### config.mk
export PLATFORM = ihp-sg13g2
export DESIGN_NAME = vec_alu_sequencer
export DESIGN_NICKNAME = d
export VERILOG_FILES = /design/src/rtl/vec_alu_sequencer.sv
export SDC_FILE = /design/constraint.sdc
export NUM_CORES = 1
export LEC_CHECK = 0
export BUFFER_PORTS_ARGS = -buffer_cell sg13g2_buf_2
export CAP_MARGIN = 30
export CORE_MARGIN = 20
export CORE_UTILIZATION = 55
export CTS_CLUSTER_SIZE = 6
export DETAILED_ROUTE_END_ITERATION = 8
export GPL_ROUTABILITY_DRIVEN = 0
export PLACE_DENSITY_LB_ADDON = 0.08
export SETUP_SLACK_MARGIN = 0.4
export SYNTH_ARGS = -nofsm -noshare
export SYNTH_HDL_FRONTEND = slang
export SYNTH_SLANG_ARGS = --single-unit
### constraint.sdc
create_clock -name clk -period 49.3 [get_ports clk]
set_input_delay 9.86 -clock clk [delete_from_list [all_inputs] [get_ports clk]]
set_output_delay 9.86 -clock clk [all_outputs]
set_load 0.01 [all_outputs]
### src/rtl/vec_alu_sequencer.sv
// Multi-beat sequencer: runs a VECTOR_SIZE-bit ALU op through a narrow external slice, low beat first.
// Optional perf counters (perf_ops, perf_stall) enabled by defining VEC_SEQ_PERF_CNT_EN.
module vec_alu_sequencer #(
  parameter int unsigned VECTOR_SIZE = 256,
  parameter int unsigned ELEMENT     = 16,
  parameter int unsigned SLICE_LANES = 2
) (
  input  logic                           clk,
  input  logic                           rst,
  input  logic                           req_valid,
  output logic                           req_ready,
  input  logic [VECTOR_SIZE-1:0]         req_a,
  input  logic [VECTOR_SIZE-1:0]         req_b,
  input  logic [2:0]                     req_opcode,
  output logic [ELEMENT*SLICE_LANES-1:0] slice_a,
  output logic [ELEMENT*SLICE_LANES-1:0] slice_b,
  output logic [2:0]                     slice_opcode,
  input  logic [ELEMENT*SLICE_LANES-1:0] slice_result,
  output logic                           rsp_valid,
  input  logic                           rsp_ready,
  output logic [VECTOR_SIZE-1:0]         rsp_result,
  output logic                           busy
`ifdef VEC_SEQ_PERF_CNT_EN
  ,
  output logic [31:0]                    perf_ops,
  output logic [31:0]                    perf_stall
`endif
);

  localparam int unsigned W      = ELEMENT * SLICE_LANES;
  localparam int unsigned BEATS  = VECTOR_SIZE / W;
  localparam int unsigned BEAT_W = (BEATS > 1) ? $clog2(BEATS) : 1;

  if (VECTOR_SIZE % W != 0) begin : g_size_check
    $error("vec_alu_sequencer: VECTOR_SIZE must be a multiple of ELEMENT*SLICE_LANES");
  end

  typedef enum logic [1:0] {StIdle, StRun, StDone} state_e;

  state_e                 state_q, state_d;
  logic [BEAT_W-1:0]      beat_q, beat_d;
  logic [VECTOR_SIZE-1:0] opa_q, opa_d;
  logic [VECTOR_SIZE-1:0] opb_q, opb_d;
  logic [2:0]             opcode_q, opcode_d;
  logic [VECTOR_SIZE-1:0] result_q, result_d;

  always_ff @(posedge clk or posedge rst) begin
    if (rst) begin
      state_q  <= StIdle;
      beat_q   <= '0;
      opa_q    <= '0;
      opb_q    <= '0;
      opcode_q <= '0;
      result_q <= '0;
    end else begin
      state_q  <= state_d;
      beat_q   <= beat_d;
      opa_q    <= opa_d;
      opb_q    <= opb_d;
      opcode_q <= opcode_d;
      result_q <= result_d;
    end
  end

  always_comb begin
    state_d      = state_q;
    beat_d       = beat_q;
    opa_d        = opa_q;
    opb_d        = opb_q;
    opcode_d     = opcode_q;
    result_d     = result_q;
    req_ready    = 1'b0;
    rsp_valid    = 1'b0;
    busy         = 1'b0;
    slice_a      = '0;
    slice_b      = '0;
    slice_opcode = '0;
    unique case (state_q)
      StIdle: begin
        req_ready = 1'b1;
        if (req_valid) begin
          opa_d    = req_a;
          opb_d    = req_b;
          opcode_d = req_opcode;
          beat_d   = '0;
          state_d  = StRun;
        end
      end
      StRun: begin
        busy         = 1'b1;
        slice_a      = opa_q[beat_q*W +: W];
        slice_b      = opb_q[beat_q*W +: W];
        slice_opcode = opcode_q;
        result_d[beat_q*W +: W] = slice_result;
        // Explicit wrap keeps non-power-of-two beat counts correct.
        if (beat_q == BEAT_W'(BEATS - 1)) begin
          beat_d  = '0;
          state_d = StDone;
        end else begin
          beat_d = beat_q + 1'b1;
        end
      end
      StDone: begin
        busy      = 1'b1;
        rsp_valid = 1'b1;
        if (rsp_ready) state_d = StIdle;
      end
      default: state_d = StIdle;
    endcase
  end

  assign rsp_result = result_q;

`ifdef VEC_SEQ_PERF_CNT_EN
  logic [31:0] perf_ops_q, perf_stall_q;

  always_ff @(posedge clk or posedge rst) begin
    if (rst) begin
      perf_ops_q   <= '0;
      perf_stall_q <= '0;
    end else begin
      if (rsp_valid && rsp_ready) perf_ops_q <= perf_ops_q + 32'd1;
      if (state_q == StDone && !rsp_ready) perf_stall_q <= perf_stall_q + 32'd1;
    end
  end

  assign perf_ops   = perf_ops_q;
  assign perf_stall = perf_stall_q;
`endif

endmodule

; ---- Yosys cells after proc, flatten, opt, wreduce, memory -nomap -nowiden
; Cells that the tools add are included.
[totals]
ff_bits = 776
latch_bits = 0
ramBits = 0
mem_bits_ro = 0
inputBits = 551
output_inout_bits = 326
wordCells = 38
mem_count = 0
[op_classes]
addsub = 2
mul = 0
n_div = 0
order_cmp = 0
n_eq_ne = 6
shift = 4
mux = 14
n_bitwise = 0
n_reduce_logical = 6
[op_table]
columns = op, n
row1 = 256-bit by 9-bit variable part select with 32-bit output, 2
row2 = 256-bit bitwise mux, 1
row3 = 32-bit by 34-bit variable shift with 256-bit output (first input constant), 1
row4 = 32-bit by 34-bit variable part select with 256-bit output, 1
row5 = 32-bit 2-to-1 mux, 2
row6 = 8-bit negation with 34-bit output, 1
row7 = 3-bit 2-to-1 mux, 3
row8 = 2-bit 2-to-1 mux, 3
row9 = 2-bit inequality test (second input constant), 3
row10 = 2-bit one-hot mux with 3 select lines, 1
row11 = 3-bit one-hot mux with 2 select lines, 1
row12 = 2-bit AND reduction, 2
row13 = 3-bit by 1-bit adder with 3-bit output (second input constant), 1
row14 = 3-bit equality test (second input constant), 1
row15 = 1-bit 2-to-1 mux, 3
row16 = 3-bit AND reduction, 1
row17 = 2-bit by 1-bit equality test with 1-bit output (second input constant), 1
row18 = 2-bit equality test (second input constant), 1
row19 = 2-bit zero test, 1
row20 = 2-bit nonzero test, 1
row21 = 2-bit OR reduction, 1

; ---- Depth between registers and ports, before layout
; Gate-level depths: netlist (run 1).
[logic_depth]
word_depth = 3
ltp_mapped = 9
ltp_nobuf = 4

; ---- Worst setup path after synthesis (run 1)
; OpenSTA, ideal clock, no wires.
[synth_path]
path_kind = register -> output
from = reg state_q[0]
to = out slice_a[10]
t_arrival_ns = 0.947
required_time_ns = 39.440
slack_ns = 38.493
stages_incl_launch_ff = 10
path_buffers = 5
path_cell_list = dfrbpq_1 buf_16 nor2b_2 buf_8 and2_1 buf_8 buf_16 buf_8 a221oi_1 nor2_1
[synth_between]
elab_chain_cells = 2
[synth_lines]
columns = item, line_no
row1 = start: declaration, 40  ; state_e state_q, state_d;
row2 = start signal: assignment, 49  ; state_q <= StIdle;
row3 = start signal: assignment, 56  ; state_q <= state_d;
row4 = 2-bit by 1-bit equality test with 1-bit output, 78  ; unique case (state_q)
row5 = 32-bit 2-to-1 mux, 78
row6 = end: declaration, 15  ; output logic [ELEMENT*SLICE_LANES-1:0] slice_a,
; No other way between the ends.

; ---- Worst setup path in the final report (run 1)
[layout_path]
from = reg beat_q[1]
to = out slice_b[4]
[layout_between]
elab_chain_cells = 2
[layout_lines]
columns = item, line_no
row1 = start: declaration, 41  ; logic [BEAT_W-1:0] beat_q, beat_d;
row2 = start signal: assignment, 57  ; beat_q <= beat_d;
row3 = 256-bit by 9-bit variable part select with 32-bit output, 92  ; slice_b = opb_q[beat_q*W +: W];
row4 = 32-bit 2-to-1 mux, 78
row5 = end: declaration, 16  ; output logic [ELEMENT*SLICE_LANES-1:0] slice_b,
; No other way between the ends.

==> reports/results.ini, run 1 <==
[yosys]
yosysUniqueCellTypes = 28
ys_warn_count = 1
synth_top_cell_by_area = dfrbpq_1
synth.area.top_cells = dfrbpq_1 (60%), mux2_1 (24%), mux4_1 (3.9%)
synth.ff_latch_count = 776
synth.most_common_cell = mux2_1
avgSynthCellArea_um2 = 28.1
ys_seq_area_share_pct = 60.4
syn_nets = 2792
netlist_top_cells_count = mux2_1 (835), dfrbpq_1 (776), buf_8 (103)
synth.top_cell.area_share_pct = 60.4
synth_area_um2 = 62900
synth_cells = 2241
ys.flop_type = dfrbpq_1

[clock_tree]
cts_buffers = 179
htree_levels = 5
clkSinkCount = 776
ctsHoldBuffers = 0
cts_setup_buffers = 0
clk_latency_ps = 400
cts-root-buf = buf_16
clk_pin_slew_ps = 20
clockBufferDepth = 4
cts_tree = done
cts_resized = 0

[job]
maxCapViolCount = 0

[placed_design]
place_hpwl_mm = 128
numPortBuffers = 876
placed_cell_area_um2 = 69500

[power]
p_sw_mw = 0.706
finalPower_mw = 2.96
p_seq_share_pct = 47.7
p_leak_nw = 2900
powerDensity_nw_per_um2 = 38.1
p_int_mw = 2.25
ir_drop_v = 0.000501
clkPwrFrac_pct = 25.6
p_sw_share_pct = 23.8
combPwrFrac_pct = 26.7

[sta]
fin_crit_ps = 12540
rsz0062_at_grt = no
finalSetupTns_ps = 0
tightest_slew_ps = 455
drv_fanout = 1
drv_slew = 0
maxSlewHeadroom_pct = 81.9
fin_crit_sh_pct = 25.4
hold-worst-slack_ps = 312
fin_skew_ps = 9.00
fmax_ghz = 0.0797
finalSetupViolations = 0
finalHoldViolCount = 0

[floorplanning]
die_w_um = 378
taps = 0
io_pins = 877
core_area_um2 = 112000
rows = 88
dieArea_um2 = 143000
die_height_um = 378
initial_utilization_pct = 56.0

[global_routing]
first_global_vias = 24900
grt.total_usage_pct = 13.9
grt_pass1_wl_mm = 221
grt_antenna_before_repair = 0
grt_max_degree = 17
grt-ovfl-total = 0

[finish]
syn2layout_area_growth_pct = 23.6
diodes = 0
fin_nets = 3987
final_area_um2 = 77700
fin_util_pct = 69.1
drive_above_1_share_pct = 31.2
fill_cells = 4601

[hold_path]
hold_class = reg -> reg

[routing]
dr_total_vias = 22800
drt_first_pass_iters = 5
route.detailed.drc = 0
wl_per_cell_um = 46.1
antenna_left = 0
via_per_inst = 6.63
drt_iter0_markers = 1339
drt_wl_total_mm = 158

[outcome]
outcome = finished with violations
failed_checks = max-fanout violations

[setup_path]
crit_fanout = 8
critPathKind = reg -> out
end_kind = primary output
cp-start-kind = register
ff2ff_setup_slack_ps = 46630
critPathArrivalTime_ps = 2680
cp.required_ps = 39440

routing by layer:
metal	global-route usage, %	wire, um
Metal5	0.0309	131
Metal4	0.280	3840
Metal3	23.8	75800
Metal2	32.4	78600
final timing paths:
check | start | to | cells after the start
max | beat_q[1]$_DFFE_PP0P_ | slice_b[4] | 10
min | rsp_result[249]$_DFFE_PP0P_ | rsp_result[249]$_DFFE_PP0P_ | 1
max reg2reg | beat_q[1]$_DFFE_PP0P_ | rsp_result[227]$_DFFE_PP0P_ | 8
min reg2reg | rsp_result[249]$_DFFE_PP0P_ | rsp_result[249]$_DFFE_PP0P_ | 1
max in group asynchronous | rst | opa_q[227]$_DFFE_PP0P_ | 11
min in group asynchronous | rst | rsp_result[231]$_DFFE_PP0P_ | 2
critical path: stages, from the launching register on:
cell and delay (ps):
dfrbpq_1 260, buf_1 230, buf_1 270, buf_1 220, buf_1 250, buf_1 250, buf_1 230, mux4_1 270
nor2_1 120, nor2_1 80, buf_2 100
power groups by stage:
stage          sequential [mW]  combinational (mW)  clock [mW]
2_1_floorplan             1.44               0.538           0
3_3_place_gp              1.41               0.778           0
3_5_place_dp              1.41               0.786           0
4_1_cts                   1.41               0.792       0.755
5_1_grt                   1.43               0.845       0.781
6_report                  1.41               0.791       0.757
final cells by class:
| class | count | area [um^2] | share of cell area (%) |
|---|---|---|---|
| Clock buffer | 181 | 8210 | 10.6 |
| Multi-Input combinational cell | 1225 | 20900 | 26.8 |
| Sequential cell | 776 | 38000 | 48.9 |
| Clock inverter | 1 | 10.9 | 0.0140 |
| Inverter | 40 | 218 | 0.280 |
| Timing Repair Buffer | 1214 | 10400 | 13.4 |
sequential cells by signal, indices dropped and copies added, names as in the netlist:
signal      count
state_q         2
opb_q         256
beat_q          3
opcode_q        3
rsp_result    256
opa_q         256
cell usage in the layout (no fill, tap or decap), drive strengths merged, types with 7 or more instances in the layout:
master  instances
buf          1395
mux2          835
dfrbpq        776
a22oi          75
a21oi          65
mux4           64
nor2           62
inv            41
nand2b         38
a221oi         25
nand3b         23
nand2           9
and2            7
logic make-up after synthesis:
kind of cell	after synthesis	synth area share (%)
multiplexers	899	28.0
flip-flops	776	60.4
buffers and inverters	240	6.38
AO/OA/AOI/OAI	174	2.97
AND/OR/NAND/NOR	152	2.24
metrics by stage:
| stage | cells | setup slack, ps |
|---|---|---|
| after floorplan | 2241 | 26230 |
| after CTS | 3437 | 36720 |
| after global placement | 3255 | 37220 |
| after global routing | 3437 | 36540 |
| final | 3437 | 36760 |
| after detailed placement | 3255 | 37110 |
Power figures use the tool's default switching activity.
==> inputs of run 2 (changes only) <==
- ABC_AREA: default -> 1
- clock period: 49.3 -> 13.1 ns (I/O delays scaled with it)
==> reports/results.ini, run 2 <==
[setup_path]
critPathKind = reg -> out  ; unchanged
reg2reg_from = state_q[1]$_DFFE_PP0P_  ; was beat_q[1]$_DFFE_PP0P_
worstSetupStartpoint = beat_q[1]$_DFFE_PP0P_  ; unchanged
cp-start-kind = register  ; unchanged
end_kind = primary output  ; unchanged
crit_fanout = 8  ; unchanged
critPathArrivalTime_ps = 2580  ; was 2680 ps
cp.required_ps = 10480  ; was 39440 ps

[floorplanning]
core_area_um2 = 115000  ; was 112000 um^2
taps = 0  ; unchanged
rows = 89  ; was 88
io_pins = 877  ; unchanged
dieArea_um2 = 145000  ; was 143000 um^2
die_height_um = 381  ; was 378 um
die_w_um = 381  ; was 378 um
initial_utilization_pct = 55.9  ; was 56.0%

[sta]
finalSetupTns_ps = 0  ; unchanged
fin_crit_ps = 5200
tightest_slew_ps = 345  ; was 455 ps
drv_slew = 0  ; unchanged
drv_fanout = 1  ; unchanged
hold-worst-slack_ps = 284  ; was 312 ps
fmax_ghz = 0.192
maxSlewHeadroom_pct = 86.2  ; was 81.9%
fin_skew_ps = 7.28  ; was 9.00 ps
rsz0062_at_grt = no  ; unchanged
fin_crit_sh_pct = 39.7
finalWorstSetupSlack_ps = 7900  ; was 36760 ps
finalHoldViolCount = 0  ; unchanged
finalSetupViolations = 0  ; unchanged

[power]
p_leak_nw = 2850  ; was 2900 nW
combPwrFrac_pct = 26.3  ; was 26.7%
p_sw_share_pct = 25.7  ; was 23.8%
p_seq_share_pct = 47.7  ; about the same
powerDensity_nw_per_um2 = 137  ; was 38.1 nW/um^2
finalPower_mw = 10.9  ; was 2.96 mW
ir_drop_v = 0.00240  ; was 0.000501 V
p_int_mw = 8.12  ; was 2.25 mW
p_sw_mw = 2.80  ; was 0.706 mW
clkPwrFrac_pct = 26.0  ; was 25.6%

[routing]
top_layer_used = Metal5  ; unchanged
wl_metal2_mm = 79.5  ; was 78.6 mm
dr_wl_metal4_mm = 5.05  ; was 3.84 mm
drt_iter0_markers = 1544  ; was 1339
via_per_inst = 6.08  ; was 6.63
drt_wl_total_mm = 167  ; was 158 mm
drt_first_pass_iters = 5  ; unchanged
wl_per_cell_um = 37.2  ; was 46.1 um
dr_total_vias = 27300  ; was 22800
route.detailed.drc = 0  ; unchanged
wl_metal3_mm = 82.5  ; was 75.8 mm
antenna_left = 0  ; unchanged

[finish]
fin_nets = 5047  ; was 3987
drive_above_1_share_pct = 24.0  ; was 31.2%
fill_cells = 5138  ; was 4601
final_common_cell = buf_2  ; unchanged
syn2layout_area_growth_pct = 24.4  ; was 23.6%
final_cell_mix = buf_2 (876), dfrbpq_1 (776), nand2_1 (617)  ; was buf_2 (876), mux2_1 (835), dfrbpq_1 (776)
diodes = 0  ; unchanged
fin_util_pct = 69.6  ; was 69.1%

[clock_tree]
htree_levels = 5  ; unchanged
cts_buffers = 179  ; unchanged
clk_latency_ps = 400  ; about the same
cts_tree = done  ; unchanged
cts_resized = 0  ; unchanged
clkSinkCount = 776  ; unchanged
cts_setup_buffers = 0  ; unchanged
ctsHoldBuffers = 0  ; unchanged
cts-root-buf = buf_16  ; unchanged
clk_pin_slew_ps = 20  ; about the same
clockBufferDepth = 4  ; unchanged

[outcome]
failed_checks = max-fanout violations  ; unchanged
outcome = finished with violations  ; unchanged

[yosys]
ys_seq_area_share_pct = 59.3  ; was 60.4%
synth_top_cell_by_area = dfrbpq_1  ; unchanged
synth.top_cell.area_share_pct = 59.3  ; was 60.4%
synth.area.top_cells = dfrbpq_1 (59%), mux2_1 (13%), nand2_1 (7.0%)  ; was dfrbpq_1 (60%), mux2_1 (24%), mux4_1 (3.9%)
synth.most_common_cell = dfrbpq_1  ; was mux2_1
ys.flop_type = dfrbpq_1  ; unchanged
synth_area_um2 = 64100  ; was 62900 um^2
ys_warn_count = 1  ; unchanged
synth_cells = 3233  ; was 2241
yosysUniqueCellTypes = 22  ; was 28
syn_nets = 3784  ; was 2792
netlist_top_cells_count = dfrbpq_1 (776), nand2_1 (617), mux2_1 (451)  ; was mux2_1 (835), dfrbpq_1 (776), buf_8 (103)
avgSynthCellArea_um2 = 19.8  ; was 28.1 um^2
synth.ff_latch_count = 776  ; unchanged

[hold_path]
hold_class = reg -> reg  ; unchanged
min-delay-start = rsp_result[65]$_DFFE_PP0P_  ; was rsp_result[249]$_DFFE_PP0P_

[global_routing]
grt_max_degree = 17  ; unchanged
grt.total_usage_pct = 14.5  ; was 13.9%
grt-ovfl-total = 0  ; unchanged
grt_antenna_before_repair = 0  ; unchanged
grt_pass1_wl_mm = 235  ; was 221 mm
first_global_vias = 28900  ; was 24900

[placed_design]
place_hpwl_mm = 135  ; was 128 mm
numPortBuffers = 876  ; unchanged
pre_cts_ws_ps = 7800  ; was 37110 ps

[job]
maxCapViolCount = 0  ; unchanged

-- run 2: cell types whose count changed in the layout (fill, tap and decap cells not counted), sizes merged, moves of 38 or more --
cell and change:
nor2b +207, mux2 -384, nor2 +216, a22oi -75, mux4 -64, buf +84
o21ai +166, nand2b -38, nand3 +113, a21oi +218, inv +66, nand2 +614
-- run 2: stage by stage --
stage               std cells  instance area (um^2)
global route             4497                 79700
detailed placement       4315                 71500
CTS                      4497                 79700
finish                   4497                 79700
floorplan                3233                 64100
global placement         4315                 71500
-- run 2: final cells by class --
class	instances	area [um^2]	share of cell area, %
clock buffer	181	8210	10.3
clock inverter	1	10.9	0.0137
inverter	106	611	0.767
multi-input combinational	2135	21900	27.4
sequential	776	38000	47.7
timing repair buffer	1298	11000	13.8
-- run 2: cell families after synthesis --
group / share of synthesized area [%]
AND/OR/NAND/NOR: 14.9
flip-flops: 59.3
AO/OA/AOI/OAI: 6.43
multiplexers: 12.8
buffers and inverters: 6.54
-- run 2: path summary, 6_finish.rpt --
check | cells past startpoint | slack [ps] | to
setup / recovery | 12 | 7900 | slice_a[16]
hold / removal | 2 | 280 | rsp_result[65]$_DFFE_PP0P_
setup reg to reg | 13 | 10240 | opb_q[32]$_DFFE_PP0P_
hold reg to reg | 2 | 280 | rsp_result[65]$_DFFE_PP0P_
max in group asynchronous | 10 | 8760 | opb_q[152]$_DFFE_PP0P_
min in group asynchronous | 2 | 2470 | opa_q[30]$_DFFE_PP0P_
-- run 2: power by group through the flow --
stage	Sequential, mW	Clock [mW]	Combinational (mW)
after floorplan	5.23	0	1.93
after global placement	5.21	0	2.81
after detailed placement	5.21	0	2.85
after CTS	5.21	2.84	2.88
after global routing	5.29	2.94	3.16
final	5.21	2.85	2.88
-- run 2: worst max-delay path, stage by stage, from the launching register on --
cell	delay (ps)
dfrbpq_1	270
nor2_1	320
buf_1	310
buf_1	170
buf_1	240
buf_1	210
buf_1	170
nand2_1	70
nand2_1	40
nor2b_1	60
nand2_1	50
nor2b_1	150
buf_2	120
-- run 2: layer usage --
metal / up-vias / track usage [%]
Metal1: 13900 / -
Metal2: 12900 / 32.4
Metal3: 572 / 25.7
Metal4: 4 / 0.234
Metal5: - / 0.0801
==> inputs of run 3 (changes only) <==
- clock period: 13.1 -> 5.27 ns (I/O delays scaled with it)
==> reports/results.ini, run 3 (synthesis results as in run 2) <==
[routing]
drt_first_pass_iters = 5  ; unchanged
dr_total_vias = 27300  ; about the same
drt_wl_total_mm = 169  ; was 167 mm
via_per_inst = 6.07  ; was 6.08
route.detailed.drc = 0  ; unchanged
wl_per_cell_um = 37.6  ; was 37.2 um
drt_iter0_markers = 1534  ; was 1544
antenna_left = 0  ; unchanged

[sta]
tightest_slew_ps = 524  ; was 345 ps
maxSlewHeadroom_pct = 79.1  ; was 86.2%
finalSetupTns_ps = 0  ; unchanged
fin_skew_ps = 12.9  ; was 7.28 ps
rsz0062_at_grt = no  ; unchanged
fin_crit_sh_pct = 68.7
finalSetupViolations = 0  ; unchanged
drv_fanout = 1  ; unchanged
fin_crit_ps = 3620
finalHoldViolCount = 0  ; unchanged
fmax_ghz = 0.276
drv_slew = 0  ; unchanged

[power]
ir_drop_v = 0.00648  ; was 0.00240 V
combPwrFrac_pct = 26.3  ; about the same
p_seq_share_pct = 47.7  ; about the same
p_sw_share_pct = 25.7  ; about the same
clkPwrFrac_pct = 26.0  ; about the same
p_int_mw = 20.2  ; was 8.12 mW
p_sw_mw = 6.99  ; was 2.80 mW
p_leak_nw = 2850  ; about the same
powerDensity_nw_per_um2 = 341  ; was 137 nW/um^2

[clock_tree]
cts_buffers = 179  ; unchanged
clk_pin_slew_ps = 20  ; about the same
cts_resized = 0  ; unchanged
cts_setup_buffers = 0  ; unchanged
htree_levels = 5  ; unchanged
cts-root-buf = buf_16  ; unchanged
clk_latency_ps = 400  ; about the same
cts_tree = done  ; unchanged
clockBufferDepth = 4  ; unchanged
clkSinkCount = 776  ; unchanged
ctsHoldBuffers = 0  ; unchanged

[finish]
final_common_cell = buf_2  ; unchanged
drive_above_1_share_pct = 24.1  ; was 24.0%
syn2layout_area_growth_pct = 24.4  ; about the same
fin_nets = 5047  ; unchanged
diodes = 0  ; unchanged
fin_util_pct = 69.6  ; about the same
fill_cells = 5162  ; was 5138
final_cell_mix = buf_2 (879), dfrbpq_1 (776), nand2_1 (617)  ; was buf_2 (876), dfrbpq_1 (776), nand2_1 (617)

[setup_path]
cpMostUsedCell = buf_1  ; unchanged
critical_path.slowest_cell = buf_1  ; was nor2_1
cpPeakStageDelay_ps = 280  ; was 320 ps
crit_fanout = 8  ; unchanged
critPathArrivalTime_ps = 2560  ; was 2580 ps
critPathKind = reg -> out  ; unchanged
cp.required_ps = 4220  ; was 10480 ps
end_kind = primary output  ; unchanged
path_cells = buf_1 -> buf_1 -> buf_1 -> buf_1 -> buf_1 -> buf_1 -> buf_1 -> nand3_1 -> nand2_1 -> nor2b_1 -> nand2_1 -> nor2b_1 -> buf_2  ; was nor2_1 -> buf_1 -> buf_1 -> buf_1 -> buf_1 -> buf_1 -> nand2_1 -> nand2_1 -> nor2b_1 -> nand2_1 -> nor2b_1 -> buf_2
cp-start-kind = register  ; unchanged

[floorplanning]
die_w_um = 381  ; unchanged
dieArea_um2 = 145000  ; unchanged
initial_utilization_pct = 55.9  ; unchanged
taps = 0  ; unchanged
io_pins = 877  ; unchanged
rows = 89  ; unchanged
die_height_um = 381  ; unchanged
core_area_um2 = 115000  ; unchanged

[hold_path]
hold_class = reg -> reg  ; unchanged

[global_routing]
grt-ovfl-total = 0  ; unchanged
grt_antenna_before_repair = 0  ; unchanged
grt.total_usage_pct = 14.6  ; was 14.5%
first_global_vias = 28700  ; was 28900
grt_max_degree = 17  ; unchanged
grt_pass1_wl_mm = 237  ; was 235 mm

[outcome]
failed_checks = max-fanout violations  ; unchanged
outcome = finished with violations  ; unchanged

[placed_design]
numPortBuffers = 876  ; unchanged
place_hpwl_mm = 137  ; was 135 mm

[job]
maxCapViolCount = 0  ; unchanged

## run 3: path summary, 6_finish.rpt
check	slack [ps]	from	end	depth (start not counted)
hold / removal	290	rsp_result[150]$_DFFE_PP0P_	rsp_result[150]$_DFFE_PP0P_	2
hold reg to reg	290	rsp_result[150]$_DFFE_PP0P_	rsp_result[150]$_DFFE_PP0P_	2
min in group asynchronous	1060	rst	opa_q[110]$_DFFE_PP0P_	3
max in group asynchronous	2900	rst	rsp_result[137]$_DFFE_PP0P_	8
setup / recovery	1650	beat_q[0]$_DFFE_PP0P_	slice_a[10]	13
setup reg to reg	2860	beat_q[0]$_DFFE_PP0P_	rsp_result[97]$_DFFE_PP0P_	11
## run 3: routing by layer
layer / routed length, um / GRT usage (%)
Metal4: 6420 / 0.582
Metal5: 136 / 0
Metal2: 80200 / 32.8
Metal3: 82500 / 25.8
## run 3: metrics by stage
step                      setup slack (ps)  instance area, um^2  power (mW)  hold WS, ps  cells
after floorplan                        707                64100        17.7          269   3233
after global placement                2170                71500        20.0          277   4315
after detailed placement              2070                71500        20.1          280   4315
after CTS                             1600                79800        27.2          287   4497
after global routing                  1350                79800        28.3          299   4497
final                                 1650                79800        27.2          286   4497
## run 3: power groups by stage
stage	Combinational, mW	Clock (mW)	Sequential (mW)
after floorplan	4.79	0	12.9
after global placement	6.99	0	13.0
after detailed placement	7.10	0	13.0
after CTS	7.15	7.06	13.0
after global routing	7.84	7.30	13.2
final	7.15	7.06	13.0
## run 3: layout make-up
type                       instances  area [um^2]  area share (%)
clock inverter                     1         10.9          0.0137
sequential                       776        38000            47.7
clock buffer                     181         8210            10.3
inverter                         106          615           0.771
timing repair buffer            1298        11000            13.8
multi-input combinational       2135        21900            27.4
## run 3: worst max-delay path: cells and delay by family (launching register included)
| family | cells | cell delay [ps] |
|---|---|---|
| buffers and inverters | 8 | 1570 |
| DFF | 1 | 230 |
| and+or+nand+nor | 5 | 360 |
